## src/rtl/i2c_master.sv

```systemverilog
// i2c_master: single-register I2C write/read initiator for 7-bit addressed
// peripherals. One command at a time. Each command produces a complete frame:
// START, address, register pointer, then either the data byte or a repeated
// START plus a one-byte read, then STOP. SCL and SDA are driven open-drain
// through the *_oe outputs.
module i2c_master #(
  parameter int CLKDIV = 64
) (
  input  logic       clk,
  input  logic       rst,
  input  logic       start,
  input  logic       rw,
  input  logic [6:0] dev_addr,
  input  logic [7:0] reg_addr,
  input  logic [7:0] wdata,
  output logic       busy,
  output logic       done,
  output logic       nack,
  output logic [7:0] rdata,
  input  logic       scl_i,
  output logic       scl_oe,
  input  logic       sda_i,
  output logic       sda_oe
);

  localparam int PW = (CLKDIV > 2) ? $clog2(CLKDIV) : 1;
  localparam logic [PW-1:0] PRESC_LAST = PW'(CLKDIV - 1);
  localparam logic [PW-1:0] PRESC_ZERO = {PW{1'b0}};
  localparam logic [PW-1:0] PRESC_ONE  = PW'(1'b1);

  typedef enum logic [2:0] {
    S_IDLE   = 3'd0,
    S_START  = 3'd1,
    S_TX     = 3'd2,
    S_ACK    = 3'd3,
    S_RSTART = 3'd4,
    S_RX     = 3'd5,
    S_MNACK  = 3'd6,
    S_STOP   = 3'd7
  } state_t;

  // Byte sent on the wire for each value of the byte counter:
  // 0 = address+W, 1 = register pointer, 2 = write data, 3 = address+R.
  function automatic logic [7:0] tx_byte_f(input logic [1:0] sel,
                                           input logic [6:0] dev,
                                           input logic [7:0] ra,
                                           input logic [7:0] wd);
    logic [7:0] b;
    case (sel)
      2'd0:    b = {dev, 1'b0};
      2'd1:    b = ra;
      2'd2:    b = wd;
      2'd3:    b = {dev, 1'b1};
      default: b = 8'h00;
    endcase
    return b;
  endfunction

  // Line drive for a given state and quarter, returned as {scl_oe, sda_oe}.
  // SDA only moves while SCL is held low, except in START/RSTART/STOP, where
  // the SDA edge during high SCL is the bus condition being generated.
  function automatic logic [1:0] lines_f(input state_t st,
                                         input logic [1:0] q,
                                         input logic bit_v);
    logic [1:0] l;
    l = 2'b00;
    case (st)
      S_IDLE:  l = 2'b00;
      S_START: l = q[1] ? 2'b01 : 2'b00;
      S_TX:    l = {~q[1], ~bit_v};
      S_ACK,
      S_RX,
      S_MNACK: l = {~q[1], 1'b0};
      S_RSTART: begin
        case (q)
          2'd0, 2'd1: l = 2'b10;
          2'd2:       l = 2'b00;
          2'd3:       l = 2'b01;
          default:    l = 2'b00;
        endcase
      end
      S_STOP: begin
        case (q)
          2'd0, 2'd1: l = 2'b11;
          2'd2:       l = 2'b01;
          2'd3:       l = 2'b00;
          default:    l = 2'b00;
        endcase
      end
      default: l = 2'b00;
    endcase
    return l;
  endfunction

  state_t          state_r, state_nx_s;
  logic [PW-1:0]   presc_r, presc_nx_s;
  logic [1:0]      q_r, q_nx_s;
  logic [2:0]      bit_cnt_r, bit_cnt_nx_s;
  logic [1:0]      byte_cnt_r, byte_cnt_nx_s;
  logic            rw_r;
  logic [6:0]      dev_r;
  logic [7:0]      reg_r;
  logic [7:0]      wdata_r;
  logic [7:0]      rx_sh_r;
  logic            nack_seen_r;
  logic            done_nx_s;
  logic            accept_s;
  logic            stretch_s;
  logic            tick_s;
  logic            end_q2_s;
  logic            end_q3_s;
  logic [7:0]      tx_nx_byte_s;
  logic [1:0]      lines_nx_s;

  // Command acceptance, clock-stretch freeze and quarter-tick qualification.
  always_comb begin
    accept_s  = (state_r == S_IDLE) && !busy && start;
    stretch_s = (state_r != S_IDLE) && (q_r == 2'd2) && !scl_i;
    tick_s    = (state_r != S_IDLE) && !stretch_s && (presc_r == PRESC_LAST);
    end_q2_s  = tick_s && (q_r == 2'd2);
    end_q3_s  = tick_s && (q_r == 2'd3);
  end

  // Prescaler and quarter counter: prescaler parked at zero while idle.
  always_comb begin
    presc_nx_s = presc_r;
    q_nx_s     = q_r;
    if (state_r == S_IDLE) begin
      presc_nx_s = PRESC_ZERO;
    end else if (stretch_s) begin
      presc_nx_s = presc_r;
    end else if (tick_s) begin
      presc_nx_s = PRESC_ZERO;
    end else begin
      presc_nx_s = presc_r + PRESC_ONE;
    end
    if (state_r == S_IDLE) begin
      q_nx_s = 2'd0;
    end else if (tick_s) begin
      q_nx_s = q_r + 2'd1;
    end else begin
      q_nx_s = q_r;
    end
  end

  // Frame sequencing: state, bit and byte counters advance at the end of Q3.
  always_comb begin
    state_nx_s    = state_r;
    bit_cnt_nx_s  = bit_cnt_r;
    byte_cnt_nx_s = byte_cnt_r;
    done_nx_s     = 1'b0;
    case (state_r)
      S_IDLE: begin
        if (accept_s) begin
          state_nx_s    = S_START;
          bit_cnt_nx_s  = 3'd7;
          byte_cnt_nx_s = 2'd0;
        end else begin
          state_nx_s = S_IDLE;
        end
      end
      S_START: begin
        if (end_q3_s) begin
          state_nx_s   = S_TX;
          bit_cnt_nx_s = 3'd7;
        end else begin
          state_nx_s = S_START;
        end
      end
      S_TX: begin
        if (end_q3_s && (bit_cnt_r == 3'd0)) begin
          state_nx_s = S_ACK;
        end else if (end_q3_s) begin
          bit_cnt_nx_s = bit_cnt_r - 3'd1;
        end else begin
          state_nx_s = S_TX;
        end
      end
      S_ACK: begin
        if (end_q3_s && nack_seen_r) begin
          state_nx_s = S_STOP;
        end else if (end_q3_s) begin
          bit_cnt_nx_s = 3'd7;
          case (byte_cnt_r)
            2'd0: begin
              state_nx_s    = S_TX;
              byte_cnt_nx_s = 2'd1;
            end
            2'd1: begin
              state_nx_s    = rw_r ? S_RSTART : S_TX;
              byte_cnt_nx_s = rw_r ? 2'd3 : 2'd2;
            end
            2'd2:    state_nx_s = S_STOP;
            2'd3:    state_nx_s = S_RX;
            default: state_nx_s = S_STOP;
          endcase
        end else begin
          state_nx_s = S_ACK;
        end
      end
      S_RSTART: begin
        if (end_q3_s) begin
          state_nx_s   = S_TX;
          bit_cnt_nx_s = 3'd7;
        end else begin
          state_nx_s = S_RSTART;
        end
      end
      S_RX: begin
        if (end_q3_s && (bit_cnt_r == 3'd0)) begin
          state_nx_s = S_MNACK;
        end else if (end_q3_s) begin
          bit_cnt_nx_s = bit_cnt_r - 3'd1;
        end else begin
          state_nx_s = S_RX;
        end
      end
      S_MNACK: begin
        if (end_q3_s) begin
          state_nx_s = S_STOP;
        end else begin
          state_nx_s = S_MNACK;
        end
      end
      S_STOP: begin
        if (end_q3_s) begin
          state_nx_s = S_IDLE;
          done_nx_s  = 1'b1;
        end else begin
          state_nx_s = S_STOP;
        end
      end
      default: begin
        state_nx_s = S_IDLE;
      end
    endcase
  end

  // Pad drive for the upcoming quarter, decoded from next-state values so the
  // registered outputs switch exactly on quarter boundaries.
  always_comb begin
    tx_nx_byte_s = tx_byte_f(byte_cnt_nx_s, dev_r, reg_r, wdata_r);
    lines_nx_s   = lines_f(state_nx_s, q_nx_s, tx_nx_byte_s[bit_cnt_nx_s]);
  end

  // Sequencer state registers.
  always_ff @(posedge clk) begin
    if (rst) begin
      state_r    <= S_IDLE;
      presc_r    <= PRESC_ZERO;
      q_r        <= 2'd0;
      bit_cnt_r  <= 3'd0;
      byte_cnt_r <= 2'd0;
    end else begin
      state_r    <= state_nx_s;
      presc_r    <= presc_nx_s;
      q_r        <= q_nx_s;
      bit_cnt_r  <= bit_cnt_nx_s;
      byte_cnt_r <= byte_cnt_nx_s;
    end
  end

  // Command capture, bus sampling and registered status/pad outputs.
  always_ff @(posedge clk) begin
    if (rst) begin
      rw_r        <= 1'b0;
      dev_r       <= 7'h00;
      reg_r       <= 8'h00;
      wdata_r     <= 8'h00;
      rx_sh_r     <= 8'h00;
      nack_seen_r <= 1'b0;
      busy        <= 1'b0;
      done        <= 1'b0;
      nack        <= 1'b0;
      rdata       <= 8'h00;
      scl_oe      <= 1'b0;
      sda_oe      <= 1'b0;
    end else begin
      scl_oe <= lines_nx_s[1];
      sda_oe <= lines_nx_s[0];
      done   <= done_nx_s;
      if (accept_s) begin
        busy <= 1'b1;
      end else if (done) begin
        busy <= 1'b0;
      end
      if (accept_s) begin
        rw_r        <= rw;
        dev_r       <= dev_addr;
        reg_r       <= reg_addr;
        wdata_r     <= wdata;
        nack        <= 1'b0;
        nack_seen_r <= 1'b0;
      end else if ((state_r == S_ACK) && end_q2_s && sda_i) begin
        nack_seen_r <= 1'b1;
      end
      if ((state_r == S_RX) && end_q2_s) begin
        rx_sh_r <= {rx_sh_r[6:0], sda_i};
      end
      if (done_nx_s) begin
        nack <= nack_seen_r;
        if (rw_r && !nack_seen_r) begin
          rdata <= rx_sh_r;
        end
      end
    end
  end

endmodule

```

## config.mk

```make
export PLATFORM = asap7
export DESIGN_NAME = i2c_master
export DESIGN_NICKNAME = d
export VERILOG_FILES = /design/src/rtl/i2c_master.sv
export SDC_FILE = /design/constraint.sdc
export NUM_CORES = 1
export LEC_CHECK = 0
export ABC_CLOCK_PERIOD_IN_PS = 660
export BUFFER_PORTS_ARGS = -buffer_cell BUFx2_ASAP7_75t_R
export CAP_MARGIN = 20
export CORE_UTILIZATION = 41
export CORNER = WC
export DETAILED_ROUTE_END_ITERATION = 16
export PLACE_DENSITY = 0.63
export SYNTH_ARGS = -nofsm -noshare
export SYNTH_HDL_FRONTEND = slang
export SYNTH_SLANG_ARGS = --single-unit
```

## constraint.sdc

```tcl
# times in ps, capacitances in fF
create_clock -name clk -period 660 [get_ports clk]
set_input_delay 66 -clock clk [delete_from_list [all_inputs] [get_ports clk]]
set_output_delay 66 -clock clk [all_outputs]
set_load 5 [all_outputs]
```

==> results of run 1 <==
==> layer usage <==
layer / track usage [%] / part of all wire (%) / wire length, um
M7: 0 / 0 / 0
M6: 0 / 0 / 0
M5: 2.86 / 4.3 / 38
M4: 3.17 / 8.0 / 71
M3: 12.3 / 46 / 410
M2: 14.9 / 42 / 369
==> stage by stage <==
stage	utilization (%)	setup WS (ps)
after global routing	45.1	54.5
after global placement	43.2	86.2
after floorplan	-	115
after CTS	45.1	76.9
after detailed placement	43.2	79.2
final	45.1	73.8
==> registers in the layout, summed over array words and instances (netlist names), 3 cells and up <==
name       cells
presc_r        6
reg_r          8
state_r        3
bit_cnt_r      3
wdata_r        8
dev_r          7
rx_sh_r        8
rdata          8
==> power by group through the flow <==
stage | sequential (W) | clock (W) | combinational, W
after floorplan | 0.000100 | 0 | 0.0000268
after global placement | 0.000102 | 0 | 0.0000266
after global routing | 0.0000984 | 0.0000873 | 0.0000282
final | 0.0000981 | 0.0000825 | 0.0000268
after CTS | 0.0000982 | 0.0000837 | 0.0000269
after detailed placement | 0.000101 | 0 | 0.0000268
==> cell type report <==
cell class,count,area share [%]
multi-input combinational,251,48.5
sequential,62,33.5
timing repair buffer,48,6.49
tap,80,4.32
clock buffer,14,3.86
inverter,36,2.95
clock inverter,2,0.324
==> worst max-delay path by stage <==
stage	from	to	slack, ps	cells after the start
after global routing	presc_r[0]	sda_oe	55	8
after global placement	presc_r[0]	sda_oe	86	8
final	presc_r[0]	sda_oe	74	8
after floorplan	presc_r[0]	sda_oe	115	8
after detailed placement	presc_r[0]	sda_oe	79	8
after CTS	presc_r[0]	sda_oe	77	8
==> worst max-delay path: cells and delay by family, from the launching register on <==
family	cells	cell delay, ps
simple gates	6	383
flops	1	109
compound gates	2	71
==> cell families (layout without fill, tap and decap cells) <==
kind of cell / count (synthesis) / after routing
simple gates: 146 / 146
buf+inv: 101 / 100
compound gates: 97 / 97
flops: 62 / 62
xor+xnor: 8 / 8
==> cells in the mapped netlist (3+ instances only) <==
master / n
INVx1: 36
NAND2x1: 52
AND2x2: 15
AND4x1: 10
OR5x1: 3
OR3x1: 17
OR2x2: 6
OR4x1: 3
OA21x2: 7
XNOR2x2: 6
OAI21x1: 5
BUFx2: 65
AND3x1: 17
OA22x2: 6
AO21x1: 19
DFFHQNx1: 62
OA211x2: 46
NOR2x1: 14
==> tab_implementation.tex, run 1 <==
\begin{tabular}{lr}
\hline
Metric & Value \\
\hline
\multicolumn{2}{l}{\textbf{Outcome}} \\
\quad Outcome & finished clean \\
\multicolumn{2}{l}{\textbf{STA}} \\
\quad Hold Fails Final Rpt & 0 \\
\quad Clock period minus final worst setup slack & approximately 590 ps \\
\quad RSZ-0062 raised after global routing & no \\
\quad TNS Setup & 0 ps \\
\quad Fin Clk Skew & just over 6 ps \\
\quad Number of max-slew violations in the final report & 0 \\
\quad Final worst hold slack & about 19 ps \\
\quad Worst rel slew slack & 25.1\% \\
\quad Part of the cycle the worst path needs & 88.8\% \\
\quad Actual slew at the worst max-slew pin & 240 ps \\
\quad Final number of setup-violating endpoints & 0 \\
\quad Upper clock frequency limit & around 1700 MHz \\
\multicolumn{2}{l}{\textbf{Critical path}} \\
\quad FF-to-FF Start & presc\_r[0] \\
\quad Cell seen most often among critical-path stages & OR3x1 \\
\quad Largest fanout on the critical path & 13 \\
\quad R2R Setup Slk & 74 ps \\
\quad Critical Path Sink Type & flip-flop \\
\quad Crit-path slowest cell & DFFHQNx1 \\
\quad Worst Reg-to-Reg Cells & 8 \\
\quad Critical path class & reg -> reg \\
\quad Sequence of cells on the critical path & OR3x1, NOR3x1, AND4x1, OR3x1, OA22x2, AO21x1, AND5x1, OR3x1 \\
\quad Data arrival at the endpoint of the critical path & 659 ps \\
\quad End of the worst register-to-register path & sda\_oe \\
\quad Worst path max stage delay & 109 ps \\
\quad Data required time at the worst endpoint & 733 ps \\
\quad Crit start category & flip-flop \\
\multicolumn{2}{l}{\textbf{Clocking}} \\
\quad Clock latency of the later-clocked register in the worst-skew pair & 94 ps \\
\quad Total CTS buffers & 9 \\
\quad Maximum root-to-sink buffer count & 2 \\
\quad Resized cells post-CTS & 0 \\
\quad H-tree depth & 3 \\
\quad CTS tree & done \\
\quad Clk Tree Root Cell & BUFx4 \\
\quad \# hold bufs at CTS & 0 \\
\quad Clk pin slew, worst setup/hold paths & between 30 and 40 ps \\
\quad Number of post-CTS setup repair buffers & 0 \\
\quad Clk sink count & 62 \\
\multicolumn{2}{l}{\textbf{Logic synthesis}} \\
\quad Cell area after synthesis & 50.6 um\^{}2 \\
\quad Dominant combinational cell family by area after synthesis & simple AND/OR/NAND/NOR gates \\
\quad Area share of the leading cell type in the synthesized netlist & a little over a third \\
\quad Simple-gate area share of the yosys netlist & 26.6\% \\
\quad Async S/R FF share, synth & 0\% \\
\quad Mean cell area of the mapped netlist & approximately 0.12 um\^{}2 \\
\quad Number of register bits inferred by synthesis & between 60 and 70 \\
\quad Synth warnings & 1 \\
\quad Synthesized net count & 443 \\
\quad Compound-Gate Fraction of Synth Area & 22.6\% \\
\quad Most area-consuming cells after synthesis & DFFHQNx1, OA211x2, BUFx2, NAND2x1, AO21x1 \\
\quad Post-synth top area cell & DFFHQNx1 \\
\quad Cells after Synth & 414 \\
\quad Sequential element share of the synthesized area & between 30\% and 40\% \\
\quad XOR/XNOR Fraction of Synth Area & 2.54\% \\
\quad Number of distinct library cell variants in the gate-level netlist after synthesis & 35 \\
\quad Prevailing post-synth register cell & DFFHQNx1 \\
\quad Adder-cell share of the synthesized area & 0\% \\
\multicolumn{2}{l}{\textbf{Floorplan}} \\
\quad Core Area & 120 um\^{}2 \\
\quad Vertical die dimension & roughly 13 um \\
\quad Cell Rows & 40 \\
\quad Die width & $\sim$13 um \\
\quad Area of the die & approximately 170 um\^{}2 \\
\quad Ports & between 40 and 50 \\
\quad Starting density of the core & a little over two fifths \\
\multicolumn{2}{l}{\textbf{Power}} \\
\quad Proportion of power drawn by flip-flops and latches & 47.3\% \\
\quad Switching power & 0.0000500 W \\
\quad Portion of total power attributed to the clock network & between 30\% and 40\% \\
\quad Power, Total & 0.000207 W \\
\quad Power Density & $\sim$3800 nW/um\^{}2 \\
\quad Comb power frac & roughly an eighth \\
\quad Leak & around 660 nW \\
\quad Pint & about 0.00016 W \\
\quad Switching share of power & between 20\% and 30\% \\
\quad Largest vdd supply drop & 0.00171 V \\
\multicolumn{2}{l}{\textbf{Flow run}} \\
\quad Max-capacitance violation count & 0 \\
\multicolumn{2}{l}{\textbf{Detailed routing}} \\
\quad Per-cell routed wire length & $\sim$1.8 um \\
\quad Detailed Routing Iterations Pass 1 & 4 \\
\quad DR iter-0 viols & about 140 \\
\quad Via-per-instance ratio & $\sim$6.8 \\
\quad Via total after detailed routing & about 3300 \\
\quad Post-detailed-routing wire length & between 800 and 900 um \\
\quad Antenna viol nets, final & 0 \\
\quad Drc violations & 0 \\
\multicolumn{2}{l}{\textbf{Finish}} \\
\quad Multi-input combinational cell area & approximately 26 um\^{}2 \\
\quad Post-route cell area & roughly 54 um\^{}2 \\
\quad Area growth from synthesis to layout & 6.66\% \\
\quad Non-filler instance count after layout & 493 \\
\quad Fraction of layout instances using a drive strength above 1 & 39.0\% \\
\quad Fillers & slightly above 600 \\
\quad Most used cells in the layout excluding fill and tap cells & DFFHQNx1, NAND2x1, BUFx2, OA211x2, INVx1 \\
\quad Net count, final & 437 \\
\quad Count of antenna diodes in the layout & 0 \\
\quad Most common cell after layout, fill and taps aside & DFFHQNx1 \\
\quad Flip-flop and latch area & about 18 um\^{}2 \\
\multicolumn{2}{l}{\textbf{Worst hold path}} \\
\quad Endpoint of the worst hold-timing path & dev\_r[3] \\
\quad Launch point of the worst hold path & dev\_addr[3] \\
\quad Cell depth of the worst hold path & 2 \\
\quad Worst min path class & in -> reg \\
\multicolumn{2}{l}{\textbf{Place}} \\
\quad Final HPWL DP & 643 um \\
\quad Post-Place Cell Area & 51.6 um\^{}2 \\
\quad Number of buffers added on ports & 41 \\
\quad DP Cell Count & about 480 \\
\quad Routability congestion estimate & between 0.5 and 0.6 \\
\multicolumn{2}{l}{\textbf{Global routing}} \\
\quad Wire length of the first global-routing pass & between 1000 and 1500 um \\
\quad Pin count of the biggest net entering global routing & 53 \\
\quad Overflow after GRT & 0 \\
\quad GRT Total Usage & approximately 6.7\% \\
\quad Number of global-route vias before repair & 3121 \\
\hline
\end{tabular}
Power figures use the tool's default switching activity.
==> run 2, diff against run 1 <==
- ABC_AREA: default -> 1
- SETUP_SLACK_MARGIN: default -> 15.0
==> run 2 against run 1 <==
  * Clock-buffer cell count unchanged
  * Flip-flop and latch count unchanged
  * Synthesized cell count increased by 7.5%
  * Wire length increased by 0.56%
  * Sequential share of layout area decreased by 2.0 points
==> tab_implementation.tex, run 2 <==
\begin{tabular}{lr}
\hline
Metric & Value \\
\hline
\multicolumn{2}{l}{\textbf{Outcome}} \\
\quad Outcome & finished clean \\
\multicolumn{2}{l}{\textbf{Logic synthesis}} \\
\quad Synthesized net count & 474 (+7.0\%) \\
\quad Cell area after synthesis & 52.4 um\^{}2 (+3.5\%) \\
\quad Async S/R FF share, synth & 0\% (unchanged) \\
\quad Sequential element share of the synthesized area & 34.5\% (-1.2 points) \\
\quad XOR/XNOR Fraction of Synth Area & 0.612\% (-1.9 points) \\
\quad Simple-gate area share of the yosys netlist & 27.8\% (+1.2 points) \\
\quad Cells after Synth & 445 (+7.5\%) \\
\quad Post-synth top area cell & DFFHQNx1 \\
\quad Library cell with the highest instance count after synthesis & INVx1 \\
\quad Number of distinct library cell variants in the gate-level netlist after synthesis & 29 (-17\%) \\
\quad Top cells by count, synth & INVx1, DFFHQNx1, NAND2x1 \\
\quad Compound-Gate Fraction of Synth Area & 23.5\% (+0.87 points) \\
\quad Mean cell area of the mapped netlist & 0.118 um\^{}2 (-3.7\%) \\
\quad Dominant combinational cell family by area after synthesis & simple AND/OR/NAND/NOR gates \\
\quad Number of register bits inferred by synthesis & 62 (unchanged) \\
\quad Prevailing post-synth register cell & DFFHQNx1 \\
\quad Most area-consuming cells after synthesis & DFFHQNx1, NAND2x1, OA211x2, INVx1, OA21x2 \\
\quad Adder-cell share of the synthesized area & 0\% (unchanged) \\
\quad Synth warnings & 1 (unchanged) \\
\quad Area share of the leading cell type in the synthesized netlist & 34.5\% (-1.2 points) \\
\multicolumn{2}{l}{\textbf{Finish}} \\
\quad Net count, final & 496 (+14\%) \\
\quad Area growth from synthesis to layout & 9.52\% \\
\quad Most used cells in the layout excluding fill and tap cells & INVx1, DFFHQNx1, BUFx2, NAND2x1, NOR2x1 \\
\quad Fillers & 670 (+8.4\%) \\
\quad Count of antenna diodes in the layout & 0 (unchanged) \\
\quad Most common cell after layout, fill and taps aside & INVx1 \\
\quad Fraction of layout instances using a drive strength above 1 & 35.8\% (-3.2 points) \\
\quad Post-route cell area & 57.4 um\^{}2 (+6.3\%) \\
\multicolumn{2}{l}{\textbf{Detailed routing}} \\
\quad Via total after detailed routing & 3411 (+2.3\%) \\
\quad Antenna viol nets, final & 0 (unchanged) \\
\quad Post-detailed-routing wire length & 893 um (+0.56\%) \\
\quad Per-cell routed wire length & 1.61 um (-11\%) \\
\quad Drc violations & 0 (unchanged) \\
\quad Via-per-instance ratio & 6.16 (-9.0\%) \\
\quad Detailed Routing Iterations Pass 1 & 3 (-1) \\
\quad DR iter-0 viols & 83 (-41\%) \\
\multicolumn{2}{l}{\textbf{STA}} \\
\quad Actual slew at the worst max-slew pin & 229 ps (-10.9 ps) \\
\quad Part of the cycle the worst path needs & 93.5\% (+4.7 points) \\
\quad Upper clock frequency limit & 1620 MHz (-5.0\%) \\
\quad Number of max-slew violations in the final report & 0 (unchanged) \\
\quad Clock period minus final worst setup slack & 617 ps (+31.1 ps) \\
\quad Worst rel slew slack & 28.5\% (+3.4 points) \\
\quad TNS Setup & 0 ps (unchanged) \\
\quad RSZ-0062 raised after global routing & no \\
\quad Fin Clk Skew & 5.25 ps (-0.837 ps) \\
\quad Hold Fails Final Rpt & 0 (unchanged) \\
\quad Final number of setup-violating endpoints & 0 (unchanged) \\
\multicolumn{2}{l}{\textbf{Global routing}} \\
\quad Global-route track usage on M4 & 2.46\% (-0.71 points) \\
\quad Pin count of the biggest net entering global routing & 50 (-5.7\%) \\
\quad GRT Total Usage & 6.38\% (-0.34 points) \\
\quad Number of global-route vias before repair & 3238 (+3.7\%) \\
\quad Layer with the highest usage after global routing & M2 \\
\quad Wire length of the first global-routing pass & 1480 um (+3.6\%) \\
\quad GR Layer Usage M3 & 11.1\% (-1.2 points) \\
\quad Overflow after GRT & 0 (unchanged) \\
\quad Global-route track usage on M2 & 15.8\% (+0.90 points) \\
\multicolumn{2}{l}{\textbf{Critical path}} \\
\quad Critical path class & reg -> reg \\
\quad Worst path max stage delay & 106 ps (-3 ps) \\
\quad Crit start category & flip-flop \\
\quad R2R Setup Slk & 43 ps (-31 ps) \\
\quad Data required time at the worst endpoint & 728 ps (-5 ps) \\
\quad Largest fanout on the critical path & 5 (-8) \\
\quad Worst Reg-to-Reg Cells & 16 (+8) \\
\quad Crit-path slowest cell & DFFHQNx1 \\
\quad End of the worst register-to-register path & sda\_oe \\
\quad Critical Path Sink Type & flip-flop \\
\quad Data arrival at the endpoint of the critical path & 685 ps (+26 ps) \\
\quad Sequence of cells on the critical path & BUFx6f, NAND2x2, NOR2x2, AND3x2, INVx2, AND3x4, INVx1, OAI21x1, NOR2x2, NOR2x2, NAND2x1, AND3x1, NOR2x1, NOR2x1, OAI21x1, AOI21x1 \\
\quad Cell seen most often among critical-path stages & NOR2x2 \\
\quad FF-to-FF Start & state\_r[0] \\
\multicolumn{2}{l}{\textbf{Clocking}} \\
\quad Total CTS buffers & 9 (unchanged) \\
\quad Clk pin slew, worst setup/hold paths & 32 ps (about the same) \\
\quad CTS tree & done \\
\quad Maximum root-to-sink buffer count & 2 (unchanged) \\
\quad Clk sink count & 62 (unchanged) \\
\quad Clock latency of the later-clocked register in the worst-skew pair & 89 ps (-5 ps) \\
\quad \# hold bufs at CTS & 0 (unchanged) \\
\quad H-tree depth & 3 (unchanged) \\
\quad Clk Tree Root Cell & BUFx4 \\
\multicolumn{2}{l}{\textbf{Power}} \\
\quad Power Density & 3430 nW/um\^{}2 (-11\%) \\
\quad Leak & 714 nW (+7.4\%) \\
\quad Pint & 0.000145 W (-7.8\%) \\
\quad Comb power frac & 17.7\% (+4.8 points) \\
\quad Largest vdd supply drop & 0.00106 V (-38\%) \\
\quad Switching power & 0.0000517 W (+3.4\%) \\
\quad Switching share of power & 26.2\% (+2.2 points) \\
\quad Proportion of power drawn by flip-flops and latches & 49.0\% (+1.7 points) \\
\quad Portion of total power attributed to the clock network & 33.3\% (-6.5 points) \\
\multicolumn{2}{l}{\textbf{Worst hold path}} \\
\quad Launch point of the worst hold path & reg\_addr[4] \\
\quad Endpoint of the worst hold-timing path & reg\_r[4] \\
\quad Worst min path class & in -> reg \\
\quad Cell depth of the worst hold path & 2 (unchanged) \\
\multicolumn{2}{l}{\textbf{Floorplan}} \\
\quad Vertical die dimension & 13.3 um (+1.5\%) \\
\quad Die width & 13.3 um (+1.5\%) \\
\quad Ports & 42 (unchanged) \\
\quad Cell Rows & 41 (+2.5\%) \\
\quad Core Area & 124 um\^{}2 (+4.0\%) \\
\quad Area of the die & 177 um\^{}2 (+3.0\%) \\
\quad Starting density of the core & 42.1\% (-0.18 points) \\
\multicolumn{2}{l}{\textbf{Place}} \\
\quad Final HPWL DP & 662 um (+3.0\%) \\
\quad Routability congestion estimate & 0.566 (+1.6\%) \\
\quad Number of buffers added on ports & 41 (unchanged) \\
\quad Post-Place Cell Area & 54.6 um\^{}2 (+5.8\%) \\
\multicolumn{2}{l}{\textbf{Flow run}} \\
\quad Max-capacitance violation count & 0 (unchanged) \\
\hline
\end{tabular}
run 2: cell count changes in the layout (fill, tap and decap cells not counted), moves of 7 or more:
cell,delta
AND4x1,-8
AOI21x1,+7
BUFx2,+7
INVx1,+39
NOR2x1,+22
OA211x2,-14
OA21x2,+25
OAI21x1,+14
OR3x1,-13
run 2: worst max-delay path by stage:
stage               start  endpoint  cells after the start
4_1_cts        state_r[2]    sda_oe                     14
2_1_floorplan  state_r[0]    sda_oe                     15
3_5_place_dp   state_r[2]    sda_oe                     14
3_3_place_gp   state_r[2]    sda_oe                     15
5_1_grt        state_r[0]    sda_oe                     16
6_report       state_r[0]    sda_oe                     16
run 2: worst max-delay path, delay by kind of cell, from the launching register on:
| family | cells | cell delay (ps) |
|---|---|---|
| AND/OR/NAND/NOR | 10 | 330 |
| buffers and inverters | 3 | 85 |
| AO/OA/AOI/OAI | 3 | 72 |
| flip-flops | 1 | 106 |
run 2: area by class of cell:
| cell class | instances | area [um^2] | share of cell area (%) |
|---|---|---|---|
| clock buffers | 14 | 1.59 | 2.77 |
| clock inverters | 2 | 0.146 | 0.254 |
| inverters | 79 | 3.56 | 6.20 |
| multi-input cells | 258 | 27.3 | 47.5 |
| flip-flops and latches | 62 | 18.1 | 31.5 |
| well taps | 82 | 2.39 | 4.17 |
| repair buffers | 57 | 4.33 | 7.55 |
run 2: metal layers:
layer  wire [um]  part of all wire [%]  vias up
M5            27                   3.0        0
M4            63                   7.1       30
M6             0                     0        0
M3           397                    44      126
M2           405                    45     1808
M1             -                     -     1447
M7             0                     0        -
run 2: power groups by stage:
| stage | sequential (W) | clock, W | combinational, W |
|---|---|---|---|
| 3_3_place_gp | 0.000100 | 0 | 0.0000333 |
| 3_5_place_dp | 0.0000999 | 0 | 0.0000335 |
| 6_report | 0.0000966 | 0.0000656 | 0.0000348 |
| 4_1_cts | 0.0000966 | 0.0000669 | 0.0000336 |
| 2_1_floorplan | 0.0000996 | 0 | 0.0000302 |
| 5_1_grt | 0.0000968 | 0.0000696 | 0.0000369 |
run 2: metrics by stage:
stage          total power (W)  instances  util, %  setup WS (ps)  hold WS, ps
3_3_place_gp          0.000133        528     43.9           34.0         98.5
2_1_floorplan         0.000130        445        -           54.7         83.1
3_5_place_dp          0.000133        528     43.9           24.5         98.4
5_1_grt               0.000203        554     46.1           12.0         3.82
6_report              0.000197        554     46.1           42.7         10.2
4_1_cts               0.000197        544     45.3           15.2         8.44
run 2: cells by family (layout without fill, tap and decap cells):
group / Yosys count / count (layout)
AOI/OAI and AO/OA: 110 / 110
xor gates and xnor gates: 2 / 2
buffers and inverters: 125 / 152
DFF: 62 / 62
and+or+nand+nor: 146 / 146
run 2: timing repair:
| item | CTS | global route |
|---|---|---|
| gates resized for setup | 0 | 3 |
| setup endpoints to repair | 0 | 1 |
| setup buffers | 0 | 10 |
| endpoints found under the hold margin | 0 | 0 |
==> run 3, diff against run 2 <==
- CELL_PAD_IN_SITES_DETAIL_PLACEMENT: default -> 1
- CELL_PAD_IN_SITES_GLOBAL_PLACEMENT: default -> 1
- HOLD_SLACK_MARGIN: default -> 12.0
- PLACE_DENSITY: 0.63 -> 0.76
==> run 3 against run 2 <==
  * Non-clock buffer count grew 14
  * Utilization increased by 1.0 points
  * Worst setup slack lost 6.4 ps
  * Critical path depth unchanged
  * Via count is 4.5% higher
  * Register-to-register slack got worse by 6 ps
  * Final area is 2.2% higher
==> tab_implementation.tex, run 3 (synthesis gave the netlist of run 2 again) <==
\begin{tabular}{lr}
\hline
Metric & Value \\
\hline
\multicolumn{2}{l}{\textbf{Clocking}} \\
\quad CTS tree & done \\
\quad Clk pin slew, worst setup/hold paths & 31 ps (about the same) \\
\quad Clock latency of the later-clocked register in the worst-skew pair & 91 ps (+2 ps) \\
\quad H-tree depth & 3 (unchanged) \\
\quad Total CTS buffers & 9 (unchanged) \\
\quad Clk sink count & 62 (unchanged) \\
\quad Maximum root-to-sink buffer count & 2 (unchanged) \\
\quad Clk Tree Root Cell & BUFx4 \\
\multicolumn{2}{l}{\textbf{Finish}} \\
\quad Net count, final & 510 (+2.8\%) \\
\quad Most common cell after layout, fill and taps aside & INVx1 \\
\quad Fraction of layout instances using a drive strength above 1 & 37.5\% (+1.7 points) \\
\quad Count of antenna diodes in the layout & 0 (unchanged) \\
\quad Area growth from synthesis to layout & 11.9\% \\
\quad Most used cells in the layout excluding fill and tap cells & INVx1, BUFx2, DFFHQNx1, NAND2x1, NOR2x1 \\
\quad Post-route cell area & 58.6 um\^{}2 (+2.2\%) \\
\quad Fillers & 845 (+26\%) \\
\multicolumn{2}{l}{\textbf{Place}} \\
\quad Post-Place Cell Area & 54.7 um\^{}2 (+0.16\%) \\
\quad Pre-CTS WS & 24.6 ps (+0.114 ps) \\
\quad Number of buffers added on ports & 41 (unchanged) \\
\quad Routability congestion estimate & 0.561 (-0.99\%) \\
\quad Final HPWL DP & 743 um (+12\%) \\
\multicolumn{2}{l}{\textbf{Flow run}} \\
\quad Max-capacitance violation count & 0 (unchanged) \\
\multicolumn{2}{l}{\textbf{Power}} \\
\quad Largest vdd supply drop & 0.00197 V (+86\%) \\
\quad Power Density & 3530 nW/um\^{}2 (+2.8\%) \\
\quad Leak & 731 nW (+2.3\%) \\
\quad Power, Total & 0.000207 W (+5.1\%) \\
\multicolumn{2}{l}{\textbf{STA}} \\
\quad Actual slew at the worst max-slew pin & 232 ps (+2.97 ps) \\
\quad Worst setup margin & 36.3 ps (-6.37 ps) \\
\quad TNS Setup & 0 ps (unchanged) \\
\quad Hold Fails Final Rpt & 0 (unchanged) \\
\quad Number of max-slew violations in the final report & 0 (unchanged) \\
\quad RSZ-0062 raised after global routing & no \\
\quad Upper clock frequency limit & 1600 MHz (-1.0\%) \\
\quad Part of the cycle the worst path needs & 94.5\% (+0.97 points) \\
\quad Final number of setup-violating endpoints & 0 (unchanged) \\
\quad Fin Clk Skew & 6.74 ps (+1.48 ps) \\
\quad Worst rel slew slack & 27.5\% (-0.93 points) \\
\quad Clock period minus final worst setup slack & 624 ps (+6.37 ps) \\
\multicolumn{2}{l}{\textbf{Detailed routing}} \\
\quad Per-cell routed wire length & 1.78 um (+10\%) \\
\quad Drc violations & 0 (unchanged) \\
\quad Detailed Routing Iterations Pass 1 & 3 (unchanged) \\
\quad Wire length on M3 & 459 um (+16\%) \\
\quad Via total after detailed routing & 3563 (+4.5\%) \\
\quad M4 wirelength from detailed routing & 70 um (+11\%) \\
\quad Antenna viol nets, final & 0 (unchanged) \\
\quad M2 wire length & 450 um (+11\%) \\
\quad Post-detailed-routing wire length & 1010 um (+13\%) \\
\quad DR iter-0 viols & 52 (-37\%) \\
\quad Via-per-instance ratio & 6.28 (+2.1\%) \\
\multicolumn{2}{l}{\textbf{Critical path}} \\
\quad Crit start category & flip-flop \\
\quad Critical Path Source & state\_r[0] \\
\quad FF-to-FF Start & state\_r[0] \\
\quad Crit-path slowest cell & DFFHQNx1 \\
\quad Data required time at the worst endpoint & 729 ps (about the same) \\
\quad Sequence of cells on the critical path & BUFx3, NAND2x2, NOR2x2, AND3x1, INVx2, AND3x4, INVx1, OAI21x1, NOR2x2, NOR2x2, NAND2x1, AND3x1, NOR2x1, NOR2x1, OAI21x1, AOI21x1 \\
\quad Count of cell instances traversed by the critical path & 16 (unchanged) \\
\quad Largest fanout on the critical path & 6 (+1) \\
\quad Data arrival at the endpoint of the critical path & 693 ps (+8 ps) \\
\quad Critical path class & reg -> reg \\
\quad Critical Path Sink Type & flip-flop \\
\quad Dominant delay contributor by cell family on the critical path & simple AND/OR/NAND/NOR gates \\
\quad R2R Setup Slk & 36 ps (-6 ps) \\
\quad Cell seen most often among critical-path stages & NOR2x2 \\
\quad Worst path max stage delay & 96 ps (-11 ps) \\
\quad Count of buffer and inverter cells on the critical path & 3 (unchanged) \\
\quad Worst Reg-to-Reg Cells & 16 (unchanged) \\
\multicolumn{2}{l}{\textbf{Worst hold path}} \\
\quad Cell depth of the worst hold path & 2 (unchanged) \\
\quad Worst min path class & in -> reg \\
\quad Launch point of the worst hold path & reg\_addr[3] \\
\multicolumn{2}{l}{\textbf{Global routing}} \\
\quad Overflow after GRT & 0 (unchanged) \\
\quad Number of global-route vias before repair & 3484 (+7.6\%) \\
\quad Pin count of the biggest net entering global routing & 50 (unchanged) \\
\quad GRT Total Usage & 7.17\% (+0.79 points) \\
\quad Wire length of the first global-routing pass & 1650 um (+11\%) \\
\multicolumn{2}{l}{\textbf{Floorplan}} \\
\quad Starting density of the core & 42.1\% (unchanged) \\
\quad Core Area & 124 um\^{}2 (unchanged) \\
\quad Area of the die & 177 um\^{}2 (unchanged) \\
\quad Cell Rows & 41 (unchanged) \\
\quad Die width & 13.3 um (unchanged) \\
\quad Vertical die dimension & 13.3 um (unchanged) \\
\quad Ports & 42 (unchanged) \\
\multicolumn{2}{l}{\textbf{Outcome}} \\
\quad Outcome & finished clean \\
\hline
\end{tabular}
run 3: final cells by class:
class	instances	area (um^2)	area share, %
flip-flops and latches	62	18.1	30.9
inverters	79	3.56	6.07
repair buffers	71	5.28	9.00
clock buffers	14	1.91	3.26
multi-input cells	258	27.3	46.6
clock inverters	1	0.0729	0.124
well taps	82	2.39	4.08
run 3: metrics by stage:
| stage | instances | hold slack, ps | utilization [%] |
|---|---|---|---|
| final | 567 | 23.1 | 47.2 |
| after global placement | 529 | 98.8 | 44.0 |
| after floorplan | 445 | 83.1 | - |
| after global routing | 567 | 17.0 | 47.2 |
| after CTS | 558 | 20.9 | 46.4 |
| after detailed placement | 529 | 98.7 | 44.0 |
run 3: per-layer routing:
layer	GRT usage, %	share of wire (%)	vias to the layer above
M1	-	-	1473
M2	17.5	45	1916
M3	13.2	45	141
M4	2.19	6.9	33
M5	2.37	2.8	0
M6	0	0	0
M7	0	0	-
run 3: path summary, 6_finish.rpt:
path / end
worst max register to register: sda_oe
worst max-delay path: sda_oe
worst min-delay path: reg_r[3]
worst min register to register: presc_r[3]
run 3: timing repair:
action                     CTS  global route
hold endpoints to repair    14             0
setup endpoints to repair    0             1
resized for setup            0             3
hold buffers                14             0
setup buffers                0             9
run 3: power by group:
| part | switching, W | leakage, nW | total, W | internal, W |
|---|---|---|---|---|
| sequential | 0.00000286 | 164 | 0.0000966 | 0.0000936 |
| clock | 0.0000317 | 35.7 | 0.0000746 | 0.0000429 |
| combinational | 0.0000185 | 531 | 0.0000358 | 0.0000167 |
| total | 0.0000531 | 731 | 0.000207 | 0.000153 |
